==> config.mk <==
export PLATFORM = ihp-sg13g2
export DESIGN_NAME = seg_display_arbiter
export DESIGN_NICKNAME = d
export VERILOG_FILES = /design/src/rtl/seg_display_arbiter.sv
export SDC_FILE = /design/constraint.sdc
export NUM_CORES = 1
export LEC_CHECK = 0
export BUFFER_PORTS_ARGS = -buffer_cell sg13g2_buf_2
export CAP_MARGIN = 20
export CORE_MARGIN = 20
export CORE_UTILIZATION = 45
export CTS_CLUSTER_SIZE = 7
export DETAILED_ROUTE_END_ITERATION = 12
export PLACE_DENSITY = 0.72
export SETUP_SLACK_MARGIN = 0.1
export SKIP_CTS_REPAIR_TIMING = 1
export SLEW_MARGIN = 20
export SYNTH_ARGS = -nofsm -noshare
export SYNTH_HDL_FRONTEND = slang
export SYNTH_SLANG_ARGS = --single-unit
==> constraint.sdc <==
create_clock -name clk -period 2 [get_ports clk]
set_clock_uncertainty 0.2 [all_clocks]
set_input_delay 0.4 -clock clk [delete_from_list [all_inputs] [get_ports clk]]
set_output_delay 0.4 -clock clk [all_outputs]
set_load 0.01 [all_outputs]
==> src/rtl/seg_display_arbiter.sv <==
// Three-client arbiter for a shared 4-digit multiplexed 7-segment display.
// Round-robin ownership with minimum hold, forced blank gap and continuous scan.
module seg_display_arbiter #(
  parameter int unsigned REFRESH_DIV  = 50000,
  parameter int unsigned MIN_HOLD     = 25000000,
  parameter int unsigned BLANK_CYCLES = 50000
) (
  input  logic        clk,
  input  logic        reset,
  input  logic [2:0]  req,
  input  logic [31:0] seg_data0,
  input  logic [31:0] seg_data1,
  input  logic [31:0] seg_data2,
  output logic [2:0]  grant,
  output logic        busy,
  output logic [3:0]  digit_sel,
  output logic [7:0]  segments
);

  localparam int unsigned RW = (REFRESH_DIV > 1) ? $clog2(REFRESH_DIV) : 1;
  localparam int unsigned HW = (MIN_HOLD > 0) ? $clog2(MIN_HOLD + 1) : 1;
  localparam int unsigned BW = (BLANK_CYCLES > 1) ? $clog2(BLANK_CYCLES) : 1;

  localparam logic [RW-1:0] REFRESH_LAST = RW'(REFRESH_DIV - 1);
  localparam logic [HW-1:0] HOLD_MAX     = HW'(MIN_HOLD);
  localparam logic [BW-1:0] BLANK_LAST   = BW'(BLANK_CYCLES - 1);

  typedef enum logic [1:0] {IDLE, OWNED, BLANK} state_t;

  state_t          state, state_next;
  logic [2:0]      grant_next;
  logic [2:0]      winner;
  logic [1:0]      last_owner;
  logic [HW-1:0]   hold_cnt;
  logic [BW-1:0]   blank_cnt;
  logic [RW-1:0]   refresh_cnt;
  logic [1:0]      digit_idx;
  logic [31:0]     frame;
  logic            blank_done, hold_done, owner_req, others_req;

  assign blank_done = (blank_cnt == BLANK_LAST);
  assign hold_done  = (hold_cnt == HOLD_MAX);
  assign owner_req  = |(req & grant);
  assign others_req = |(req & ~grant);
  assign busy       = |grant;

  // Search begins at the client after last_owner, so the previous owner
  // only wins when nobody else is asking.
  always_comb begin
    winner = '0;
    case (last_owner)
      2'd0: winner = req[1] ? 3'b010 : req[2] ? 3'b100 : req[0] ? 3'b001 : 3'b000;
      2'd1: winner = req[2] ? 3'b100 : req[0] ? 3'b001 : req[1] ? 3'b010 : 3'b000;
      default: winner = req[0] ? 3'b001 : req[1] ? 3'b010 : req[2] ? 3'b100 : 3'b000;
    endcase
  end

  always_ff @(posedge clk or posedge reset) begin
    if (reset) state <= IDLE;
    else       state <= state_next;
  end

  always_comb begin
    state_next = state;
    case (state)
      IDLE:    if (|req) state_next = OWNED;
      OWNED:   if (!owner_req || (hold_done && others_req)) state_next = BLANK;
      BLANK:   if (blank_done) state_next = (|req) ? OWNED : IDLE;
      default: state_next = IDLE;
    endcase
  end

  always_comb begin
    grant_next = '0;
    case (state)
      IDLE:    grant_next = winner;
      OWNED:   grant_next = (state_next == OWNED) ? grant : '0;
      BLANK:   grant_next = blank_done ? winner : '0;
      default: grant_next = '0;
    endcase
  end

  always_ff @(posedge clk or posedge reset) begin
    if (reset) begin
      grant      <= '0;
      last_owner <= 2'd2;
      hold_cnt   <= '0;
      blank_cnt  <= '0;
    end else begin
      grant <= grant_next;
      if (state != OWNED && grant_next != '0) begin
        last_owner <= {winner[2], winner[1]};
        hold_cnt   <= '0;
      end else if (state == OWNED && !hold_done) begin
        hold_cnt <= hold_cnt + 1'b1;
      end
      if (state != BLANK)   blank_cnt <= '0;
      else if (!blank_done) blank_cnt <= blank_cnt + 1'b1;
    end
  end

  always_ff @(posedge clk or posedge reset) begin
    if (reset) begin
      refresh_cnt <= '0;
      digit_idx   <= '0;
    end else if (refresh_cnt == REFRESH_LAST) begin
      refresh_cnt <= '0;
      digit_idx   <= digit_idx + 1'b1;
    end else begin
      refresh_cnt <= refresh_cnt + 1'b1;
    end
  end

  always_comb begin
    frame = '1;
    case (grant)
      3'b001:  frame = seg_data0;
      3'b010:  frame = seg_data1;
      3'b100:  frame = seg_data2;
      default: frame = '1;
    endcase
  end

  always_ff @(posedge clk or posedge reset) begin
    if (reset) begin
      digit_sel <= '1;
      segments  <= '1;
    end else if (grant == '0) begin
      digit_sel <= '1;
      segments  <= '1;
    end else begin
      case (digit_idx)
        2'd0:    begin digit_sel <= 4'b1110; segments <= frame[7:0];   end
        2'd1:    begin digit_sel <= 4'b1101; segments <= frame[15:8];  end
        2'd2:    begin digit_sel <= 4'b1011; segments <= frame[23:16]; end
        default: begin digit_sel <= 4'b0111; segments <= frame[31:24]; end
      endcase
    end
  end

endmodule

==> results of run 1 <==
## cell type report
class | instances | area [um2] | share of cell area, %
repair buffers | 163 | 1400 | 14.6
clock buffers | 17 | 392 | 4.11
inverters | 27 | 149 | 1.56
clock inverters | 2 | 10.9 | 0.114
flip-flops and latches | 78 | 3820 | 40.1
multi-input cells | 373 | 3770 | 39.5
## through the flow
stage                     instance area, um2  worst slack, ps
after global placement                  9130              273
after CTS                               9530              216
after global routing                    9540              177
final                                   9540              295
after detailed placement                9130              232
after floorplan                         8030              441
## placed cells by master (no fill, tap or decap), types with 15 or more instances in the layout
| cell type | instances |
|---|---|
| buf_8 | 16 |
| and2_1 | 15 |
| o21ai_1 | 18 |
| xnor2_1 | 32 |
| nand2_1 | 28 |
| xor2_1 | 20 |
| a21oi_1 | 47 |
| a22oi_1 | 35 |
| inv_1 | 28 |
| dfrbpq_1 | 78 |
| nor2_1 | 70 |
| buf_2 | 117 |
| buf_1 | 46 |
| nand3_1 | 16 |
## worst reg2reg max path, stage by stage (launching register included)
cell,delay (ps)
dfrbpq_1,210
nor4_1,170
nand4_1,170
or3_1,260
a21oi_2,140
buf_1,170
buf_1,190
nor2_1,70
## cell families after synthesis
family,count (synthesis),share of synthesized area [%]
AOI/OAI and AO/OA,112,14.1
xor gates and xnor gates,52,9.40
buffers and inverters,64,5.49
DFF,78,47.6
muxes,2,0.497
and+or+nand+nor,207,22.9
## worst paths after layout
check / start / to / depth (start not counted)
max: blank_cnt[12] / hold_cnt[21] / 7
min: refresh_cnt[3] / refresh_cnt[3] / 1
max reg2reg: blank_cnt[12] / hold_cnt[21] / 7
min reg2reg: refresh_cnt[3] / refresh_cnt[3] / 1
max in group asynchronous: reset / hold_cnt[8] / 4
min in group asynchronous: reset / refresh_cnt[0] / 2
## per-layer routing
| layer | part of all wire, % | vias to the layer above | wire, um |
|---|---|---|---|
| Metal3 | 39 | 102 | 6670 |
| Metal2 | 57 | 1806 | 9670 |
| Metal1 | - | 2117 | - |
| Metal4 | 3.3 | 0 | 558 |
| Metal5 | 0 | - | 0 |
## power groups by stage
stage | sequential, mW | clock, mW | combinational [mW]
floorplan | 2.40 | 0 | 0.670
global placement | 2.41 | 0 | 0.960
detailed placement | 2.42 | 0 | 0.980
CTS | 2.40 | 1.02 | 0.987
global route | 2.41 | 1.08 | 1.11
finish | 2.40 | 0.998 | 0.987
## synthesized netlist by cell type
| master | instances | area [um2] |
|---|---|---|
| a21oi_1 | 48 | 435 |
| xnor2_1 | 32 | 464 |
| o21ai_1 | 18 | 163 |
| a221oi_1 | 8 | 116 |
| and2_1 | 15 | 136 |
| buf_8 | 1 | 23.6 |
| nor4_2 | 1 | 21.8 |
| nor2_1 | 70 | 508 |
| or4_1 | 1 | 14.5 |
| or4_2 | 1 | 16.3 |
| nand2_1 | 28 | 203 |
| and3_1 | 5 | 63.5 |
| a21o_1 | 3 | 38.1 |
| a22oi_1 | 35 | 380 |
| inv_1 | 27 | 147 |
| nor3_2 | 2 | 32.7 |
| nand3b_1 | 4 | 50.8 |
| nor2b_1 | 8 | 72.6 |
| nand2b_1 | 8 | 72.6 |
| nor4_1 | 5 | 54.4 |
| or3_1 | 1 | 12.7 |
| buf_1 | 31 | 225 |
| xor2_1 | 20 | 290 |
| mux2_2 | 2 | 39.9 |
| or2_1 | 9 | 81.6 |
| nand4_1 | 12 | 131 |
| dfrbpq_1 | 78 | 3820 |
| nor3_1 | 14 | 127 |
| nand3_1 | 16 | 145 |
| and4_1 | 5 | 72.6 |
| buf_2 | 5 | 45.4 |
| nor2_2 | 2 | 21.8 |
## registers in the layout, indices dropped and copies added (netlist names)
signal and cells:
digit_idx 2, refresh_cnt 16, last_owner 2, digit_sel 4, blank_cnt 16, hold_cnt 25
grant 3, state 2, segments 8
==> key figures, run 1 <==
Floorplan
  – Starting Density: between 40% and 50%
  – Core area: approximately 17000 um2
  – Die outline area: 30100 um2
  – N_taps: 0
  – Die X: roughly 170 um
  – Site row count: 34
  – I/O Pins: between 100 and 150
  – Die Y: around 170 um

Setup path
  – Crit path max fanout: 7
  – CP max stage delay: 260 ps
  – Crit path DAT: around 1700 ps
  – CP top delay family: simple AND/OR/NAND/NOR gates
  – Slowest-stage cell, CP: or3_1
  – CP most frequent cell: buf_1
  – Flop-to-flop setup slack: 290 ps
  – CP Capture Type: flip-flop
  – Crit path buf inv count: 2
  – Worst Path Required: about 2000 ps
  – Critical path type: reg2reg
  – Critical Path, Cell by Cell: nor4_1, nand4_1, or3_1, a21oi_2, buf_1, buf_1, nor2_1
  – Crit start category: flip-flop

STA
  – Max-Slew Margin vs Limit: 86.8%
  – Finish-stage setup viols: 0
  – Minimum clock period: ~1700 ps
  – Max-fanout violation count: 1
  – FMAX: a little under 0.6 GHz
  – Least-Margin Pin Slew: around 330 ps
  – Max-slew violation count: 0
  – Post-Route Setup TNS: 0 ps
  – Hold Vio Cnt, Final: 0
  – RSZ-0062 raised after global routing: no
  – Period utilization: between 80% and 90%
  – Final Hold Slack: about 80 ps

Clock tree
  – Root buffer cell: buf_4
  – CTS Sinks: between 70 and 80
  – Clk Latency, worst-skew pair: 330 ps
  – CTS tree: built
  – CTS H-tree depth: 4
  – CTS buffer count: 17
  – Clk slew on worst S/H paths: ~30 ps
  – Maximum buffer depth of the clock tree: 2

Global route
  – Vias in the first global route: about 4200
  – Metal2 usage: 21.1%
  – Gr busiest metal: Metal2
  – Initial antenna violation count: 0
  – Remaining global-route overflow: 0
  – Largest net degree at the start of global routing: 17
  – Metal4 Use GR: 0%
  – Tot GR Track Use: 7.73%
  – First-pass GRT wire length: 27.1 mm
  – Metal3 Track Usage GR: approximately 11%

Route
  – Drt pass-1 iters: 4
  – WL/cell: around 26 um
  – DR vias: between 4000 and 5000
  – DRT antenna net count: 0
  – Via-to-Cell Ratio: approximately 6
  – Iter 0 DRT Violations: approximately 180
  – Residual DRC: 0
  – Total routed wirelength: ~17 mm

Power
  – Sw Pwr: between 1 and 1.5 mW
  – Pwr Total: 4.39 mW
  – Clock power share: 22.8%
  – Internal power: 3.33 mW
  – Peak VDD IR: 11100 uV
  – Comb power frac: between 20 and 25%
  – Register share of total power: between 50% and 60%
  – Sw frac: 24.0%
  – PwrDens: 460 nW/um2
  – LEAKAGE: 516 nW

Yosys
  – Post-Synthesis Net Count: slightly above 600
  – Yosys cell types: 32
  – Synth Instances: 515
  – Flops & latches, synth: roughly 80
  – Mean post-synth cell area: ~16 um2
  – Sequential fraction of the synthesis area: ~48%
  – Syn. warnings: 1
  – Synth Cell Area: about 8000 um2

Worst hold path
  – Type of the most critical hold path: reg2reg

Finish
  – Share of layout cells above drive strength 1: a little over a fifth
  – End-of-flow core utilization: 55.8%
  – Area growth from synthesis to layout: 18.8%
  – Filler instances: slightly below 1000
  – Non-filler cells, final: 660
  – Final net count: about 760
  – Antenna diode count: 0

Flow run
  – Max Cap Viol: 0

Run status
  – Status: finished with violations
  – Failing checks: max-fanout violations

Place
  – RePlAce Congestion: roughly 0.55
  – IO buf count: around 120
  – Post-DP HPWL: ~14 mm
  – Placed Instances: ~640
(Power assumes the default switching activity.)
==> run 2: changes to the inputs <==
Settings changed: PLACE_DENSITY 0.72 to 0.69.
Clock period 2 ns to 1.6 ns, I/O delays scaled along.
==> run 2 against run 1 <==
The run still ends with max-fanout violations unresolved. Global-route usage is 0.065 points lower. Setup slack worse by 170 ps. Critical path depth stayed put. Sequential share of layout area is 1.6 points lower. Via count is 4.2% higher. Clock power is 24% higher. Die area stayed put. Final cell count is 5.8% higher. Fmax is 16% higher. Cell area is 4.9% higher. Wire length is 3.9% higher. Register-to-register slack worse by 170 ps.
==> key figures, run 2 (synthesis gave the netlist of run 1 again) <==
Clock tree
  – Maximum buffer depth of the clock tree: 2
  – CTS H-tree depth: 4
  – CTS tree: built
  – CTS buffer count: 17
  – Clk slew on worst S/H paths: approximately 30 ps
  – Clk Latency, worst-skew pair: roughly 320 ps
  – CTS Sinks: between 70 and 80
  – Root buffer cell: buf_4

Finish
  – End-of-flow core utilization: 58.6%
  – Multi-input gate area: slightly below 4000 um2
  – Biggest register: hold_cnt
  – Register area: about 3800 um2
  – Largest regs: hold_cnt (25), blank_cnt (16), refresh_cnt (16)
  – Fin area: ~10000 um2
  – Antenna diode count: 0
  – Most frequent cells in the layout: buf_2 (138), nor2_1 (68), dfrbpq_1 (65)
  – Commonest non-fill, non-tap cell in the layout: buf_2
  – Filler instances: between 900 and 1000
  – Area growth from synthesis to layout: 24.6%
  – Largest register FFs: 25
  – Non-filler cells, final: 698
  – Final net count: 799
  – Share of layout cells above drive strength 1: around 28%

Worst hold path
  – Hold Path Origin: req[1]
  – Hold path cells: 3
  – Sink of the worst hold path: grant[1]
  – Type of the most critical hold path: in2reg

Global route
  – Largest net degree at the start of global routing: 17
  – Vias in the first global route: between 4000 and 5000
  – Tot GR Track Use: around 7.7%
  – First-pass GRT wire length: 26.9 mm
  – Remaining global-route overflow: 0
  – Initial antenna violation count: 0

STA
  – Least-Margin Pin Slew: 195 ps
  – Max-fanout violation count: 1
  – RSZ-0062 raised after global routing: yes
  – FMAX: just under 0.7 GHz
  – Max-slew violation count: 0
  – Final worst setup slack: approximately 120 ps
  – Hold Vio Cnt, Final: 0
  – Finish-stage setup viols: 0
  – Minimum clock period: between 1000 and 1500 ps
  – Period utilization: 92.2%
  – Max-Slew Margin vs Limit: roughly 90%

Setup path
  – Critical Path, Cell by Cell: nand3b_1, or4_2, nor3_2, buf_2, nand3_1, xor2_1, nor2_1
  – Crit start category: flip-flop
  – R2R Path End: hold_cnt[20]
  – CP Capture Type: flip-flop
  – CP max stage delay: 280 ps
  – CP top delay family: simple AND/OR/NAND/NOR gates
  – Crit path buf inv count: 1
  – Worst Path Required: 1600 ps
  – Worst path depth: 7
  – Crit path max fanout: 5
  – Flop-to-flop setup slack: around 120 ps
  – Crit path DAT: about 1500 ps
  – Worst Reg-to-Reg Cells: 7
  – Slowest-stage cell, CP: or4_2
  – Critical path type: reg2reg
  – Reg2Reg Launch Point: state[0]

Route
  – Drt pass-1 iters: 4
  – DR vias: between 4000 and 5000
  – Total routed wirelength: about 18 mm
  – Via-to-Cell Ratio: about 6
  – Residual DRC: 0
  – DRT antenna net count: 0
  – Metal2 Wirelength: between 10 and 15 mm
  – Metal4 routed WL: ~560 um
  – WL/cell: between 20 and 30 um
  – Iter 0 DRT Violations: 256
  – Metal3 Routed Length: between 6 and 7 mm

Place
  – Setup WS pre-CTS: between 50 and 60 ps
  – DP Area: ~9300 um2
  – RePlAce Congestion: 0.546
  – Post-DP HPWL: ~14 mm
  – IO buf count: ~120
  – Placed Instances: about 660

Floorplan
  – Die X: 174 um
  – Die outline area: ~30000 um2
  – Site row count: 34
  – Die Y: 174 um
  – I/O Pins: between 100 and 150
  – Core area: around 17000 um2
  – N_taps: 0
  – Starting Density: between 40 and 50%

Flow run
  – Max Cap Viol: 0

Power
  – PwrDens: ~570 nW/um2
  – Peak VDD IR: 7920 uV
  – LEAKAGE: 500 nW

Run status
  – Status: finished with violations
  – Failing checks: max-fanout violations
[run 2: worst max-delay path by stage]
stage	startpoint	endpoint	slack (ps)
2_1_floorplan	hold_cnt[0]	hold_cnt[22]	100
3_3_place_gp	hold_cnt[2]	state[1]	90
3_5_place_dp	hold_cnt[2]	state[1]	50
4_1_cts	grant[0]	busy	-0.5
5_1_grt	hold_cnt[9]	hold_cnt[20]	40
6_report	state[0]	hold_cnt[20]	120
[run 2: metrics by stage]
step | TNS (ps) | hold WS, ps | power (mW)
global route | 0 | 41.0 | 5.91
finish | 0 | 39.8 | 5.66
global placement | 0 | 72.9 | 4.29
detailed placement | 0 | 73.0 | 4.33
floorplan | 0 | 59.0 | 3.84
CTS | -0.490 | 6.75 | 5.58
[run 2: cell type report]
cell class | instances | share of cell area (%)
Sequential cell | 78 | 38.4
Clock inverter | 2 | 0.109
Multi-Input combinational cell | 373 | 38.4
Clock buffer | 17 | 3.92
Timing Repair Buffer | 201 | 17.6
Inverter | 27 | 1.49
[run 2: where the power goes]
group / switching, mW / internal, mW
combinational: 0.798 / 0.621
sequential: 0.0804 / 2.92
clock: 0.485 / 0.755
[run 2: worst reg2reg max path, stage by stage (launching register included)]
cell	delay, ps
dfrbpq_2	200
nand3b_1	130
or4_2	280
nor3_2	140
buf_2	130
nand3_1	90
xor2_1	120
nor2_1	60
[run 2: routing by layer]
metal	part of all wire [%]	track usage [%]
Metal5	0.046	0
Metal4	3.2	0.0895
Metal3	39	11.0
Metal2	57	20.8
==> run 3: changes to the inputs <==
Settings changed: RECOVER_POWER set to 25, SLEW_MARGIN 20 to not set.
Clock period 1.6 ns to 1.4 ns, I/O delays scaled along.
==> run 3 against run 2 <==
The run ends with negative hold slack, max-fanout violations, negative setup slack unresolved. Flip-flop and latch count is the same. Die area is the same. Non-clock buffer count grew 72. Count of clock-buffer cells in the layout grew 13. Combinational power grew 65%. Critical endpoint is now hold_cnt[24]. Fmax grew 0.58%. Final cell count grew 12%. Sequential share of layout area shrank 4.6 points. Clock power grew 27%. Power grew 29%. Core utilization grew 8.0 points.
==> key figures, run 3 (synthesis gave the netlist of run 1 again) <==
Setup path
  – CP Capture Type: flip-flop
  – Critical path type: reg2reg
  – Worst Path Required: approximately 1400 ps
  – Crit path DAT: about 1500 ps
  – Crit start category: flip-flop
  – Crit path max fanout: 7

Finish
  – Commonest non-fill, non-tap cell in the layout: buf_2
  – Most frequent cells in the layout: buf_2 (135), buf_1 (120), dfrbpq_1 (66)
  – Largest regs: hold_cnt (25), blank_cnt (16), refresh_cnt (16)
  – Largest register FFs: 25
  – Final net count: 871
  – Area growth from synthesis to layout: 41.7%
  – Filler instances: 855
  – Antenna diode count: 0
  – Biggest register: hold_cnt
  – Share of layout cells above drive strength 1: about a third

Route
  – Iter 0 DRT Violations: approximately 330
  – Total routed wirelength: ~19 mm
  – Residual DRC: 0
  – Via-to-Cell Ratio: about 6
  – WL/cell: approximately 25 um
  – DRT antenna net count: 0
  – DR vias: approximately 4600
  – Drt pass-1 iters: 4

STA
  – Minimum clock period: 1470 ps
  – RSZ-0062 raised after global routing: yes
  – Hold Vio Cnt, Final: 1
  – Period utilization: 105%
  – Max-slew violation count: 0
  – Finish-stage setup viols: 28
  – Max-Slew Margin vs Limit: 91.2%
  – Post-Route Setup TNS: -687 ps
  – Final Hold Slack: -0.681 ps
  – Final worst setup slack: -66.7 ps
  – Max-fanout violation count: 1
  – Least-Margin Pin Slew: between 200 and 250 ps
  – FMAX: approximately 0.68 GHz

Clock tree
  – Maximum buffer depth of the clock tree: 2
  – Root buffer cell: buf_4
  – CTS buffer count: 17
  – CTS H-tree depth: 4
  – CTS tree: built
  – Clk slew on worst S/H paths: about 40 ps
  – Clk Latency, worst-skew pair: 330 ps
  – CTS Sinks: 78

Floorplan
  – Die Y: about 170 um
  – Starting Density: a little under half
  – Core area: between 15000 and 20000 um2
  – N_taps: 0
  – I/O Pins: approximately 120
  – Die outline area: ~30000 um2
  – Die X: around 170 um
  – Site row count: 34

Global route
  – Remaining global-route overflow: 0
  – Largest net degree at the start of global routing: 17
  – First-pass GRT wire length: about 29 mm
  – Initial antenna violation count: 0
  – Metal3 Track Usage GR: between 10 and 15%
  – Metal4 Use GR: 0%
  – Vias in the first global route: 4385
  – Gr busiest metal: Metal2
  – Tot GR Track Use: between 8 and 9%
  – Metal2 usage: around 23%

Power
  – Sw Pwr: 1.81 mW
  – Sw frac: approximately 25%
  – Register share of total power: 46.5%
  – Pwr Total: 7.32 mW
  – LEAKAGE: about 440 nW
  – Peak VDD IR: about 15000 uV
  – Comb power frac: a little under a third
  – Internal power: 5.51 mW
  – PwrDens: 644 nW/um2
  – Clock power share: roughly 22%

Flow run
  – Max Cap Viol: 0

Run status
  – Failing checks: negative hold slack, max-fanout violations, negative setup slack
  – Status: finished with violations

Place
  – Post-DP HPWL: 14.6 mm
  – RePlAce Congestion: 0.532
  – IO buf count: around 120

Worst hold path
  – Type of the most critical hold path: in2reg
==> run 3: layout make-up <==
| type | count | area, um2 | share of cell area (%) |
|---|---|---|---|
| clock inverter | 2 | 10.9 | 0.0957 |
| inverter | 27 | 149 | 1.31 |
| timing repair buffer | 273 | 2780 | 24.4 |
| multi-input combinational | 373 | 4110 | 36.1 |
| sequential | 78 | 3840 | 33.8 |
| clock buffer | 30 | 486 | 4.28 |
==> run 3: per-stage QoR <==
step                setup WS (ps)  std cells  instance area [um2]  util [%]
floorplan                   -93.5        515                 8140         -
global placement            -19.4        707                 9820      57.5
detailed placement          -55.3        707                 9820      57.5
CTS                         -97.4        739                10300      60.4
global route                 -171        783                11400      66.6
finish                      -66.7        783                11400      66.6
==> run 3: metal layers <==
| metal | wire length [um] | share of wire [%] | vias up |
|---|---|---|---|
| Metal1 | - | - | 2354 |
| Metal2 | 11600 | 60 | 2065 |
| Metal4 | 789 | 4.1 | 6 |
| Metal5 | 50 | 0.26 | - |
| Metal3 | 7020 | 36 | 146 |
==> run 3: path summary, 6_finish.rpt <==
| kind | slack [ps] | startpoint | depth (start not counted) | to |
|---|---|---|---|---|
| worst max-delay path | -70 | hold_cnt[0] | 6 | hold_cnt[24] |
| worst min-delay path | -0.7 | seg_data1[28] | 4 | segments[4] |
| worst max register to register | -70 | hold_cnt[0] | 6 | hold_cnt[24] |
| worst min register to register | 100 | refresh_cnt[7] | 1 | refresh_cnt[7] |
| max in group asynchronous | 50 | reset | 5 | blank_cnt[2] |
| min in group asynchronous | 480 | reset | 3 | hold_cnt[12] |
==> run 3: power groups by stage <==
stage               clock (mW)  combinational [mW]  sequential (mW)
CTS                       1.61                1.73             3.40
global route              1.69                2.52             3.42
floorplan                    0                1.03             3.43
global placement             0                1.69             3.42
finish                    1.58                2.34             3.41
detailed placement           0                1.72             3.43
==> run 3: worst max-delay path, cell delays in order (launching register included) <==
cell and delay [ps]:
dfrbpq_2 200, nand4_1 130, or4_2 280, nor3_2 180
nand4_1 170, xor2_1 140, nor2_2 50
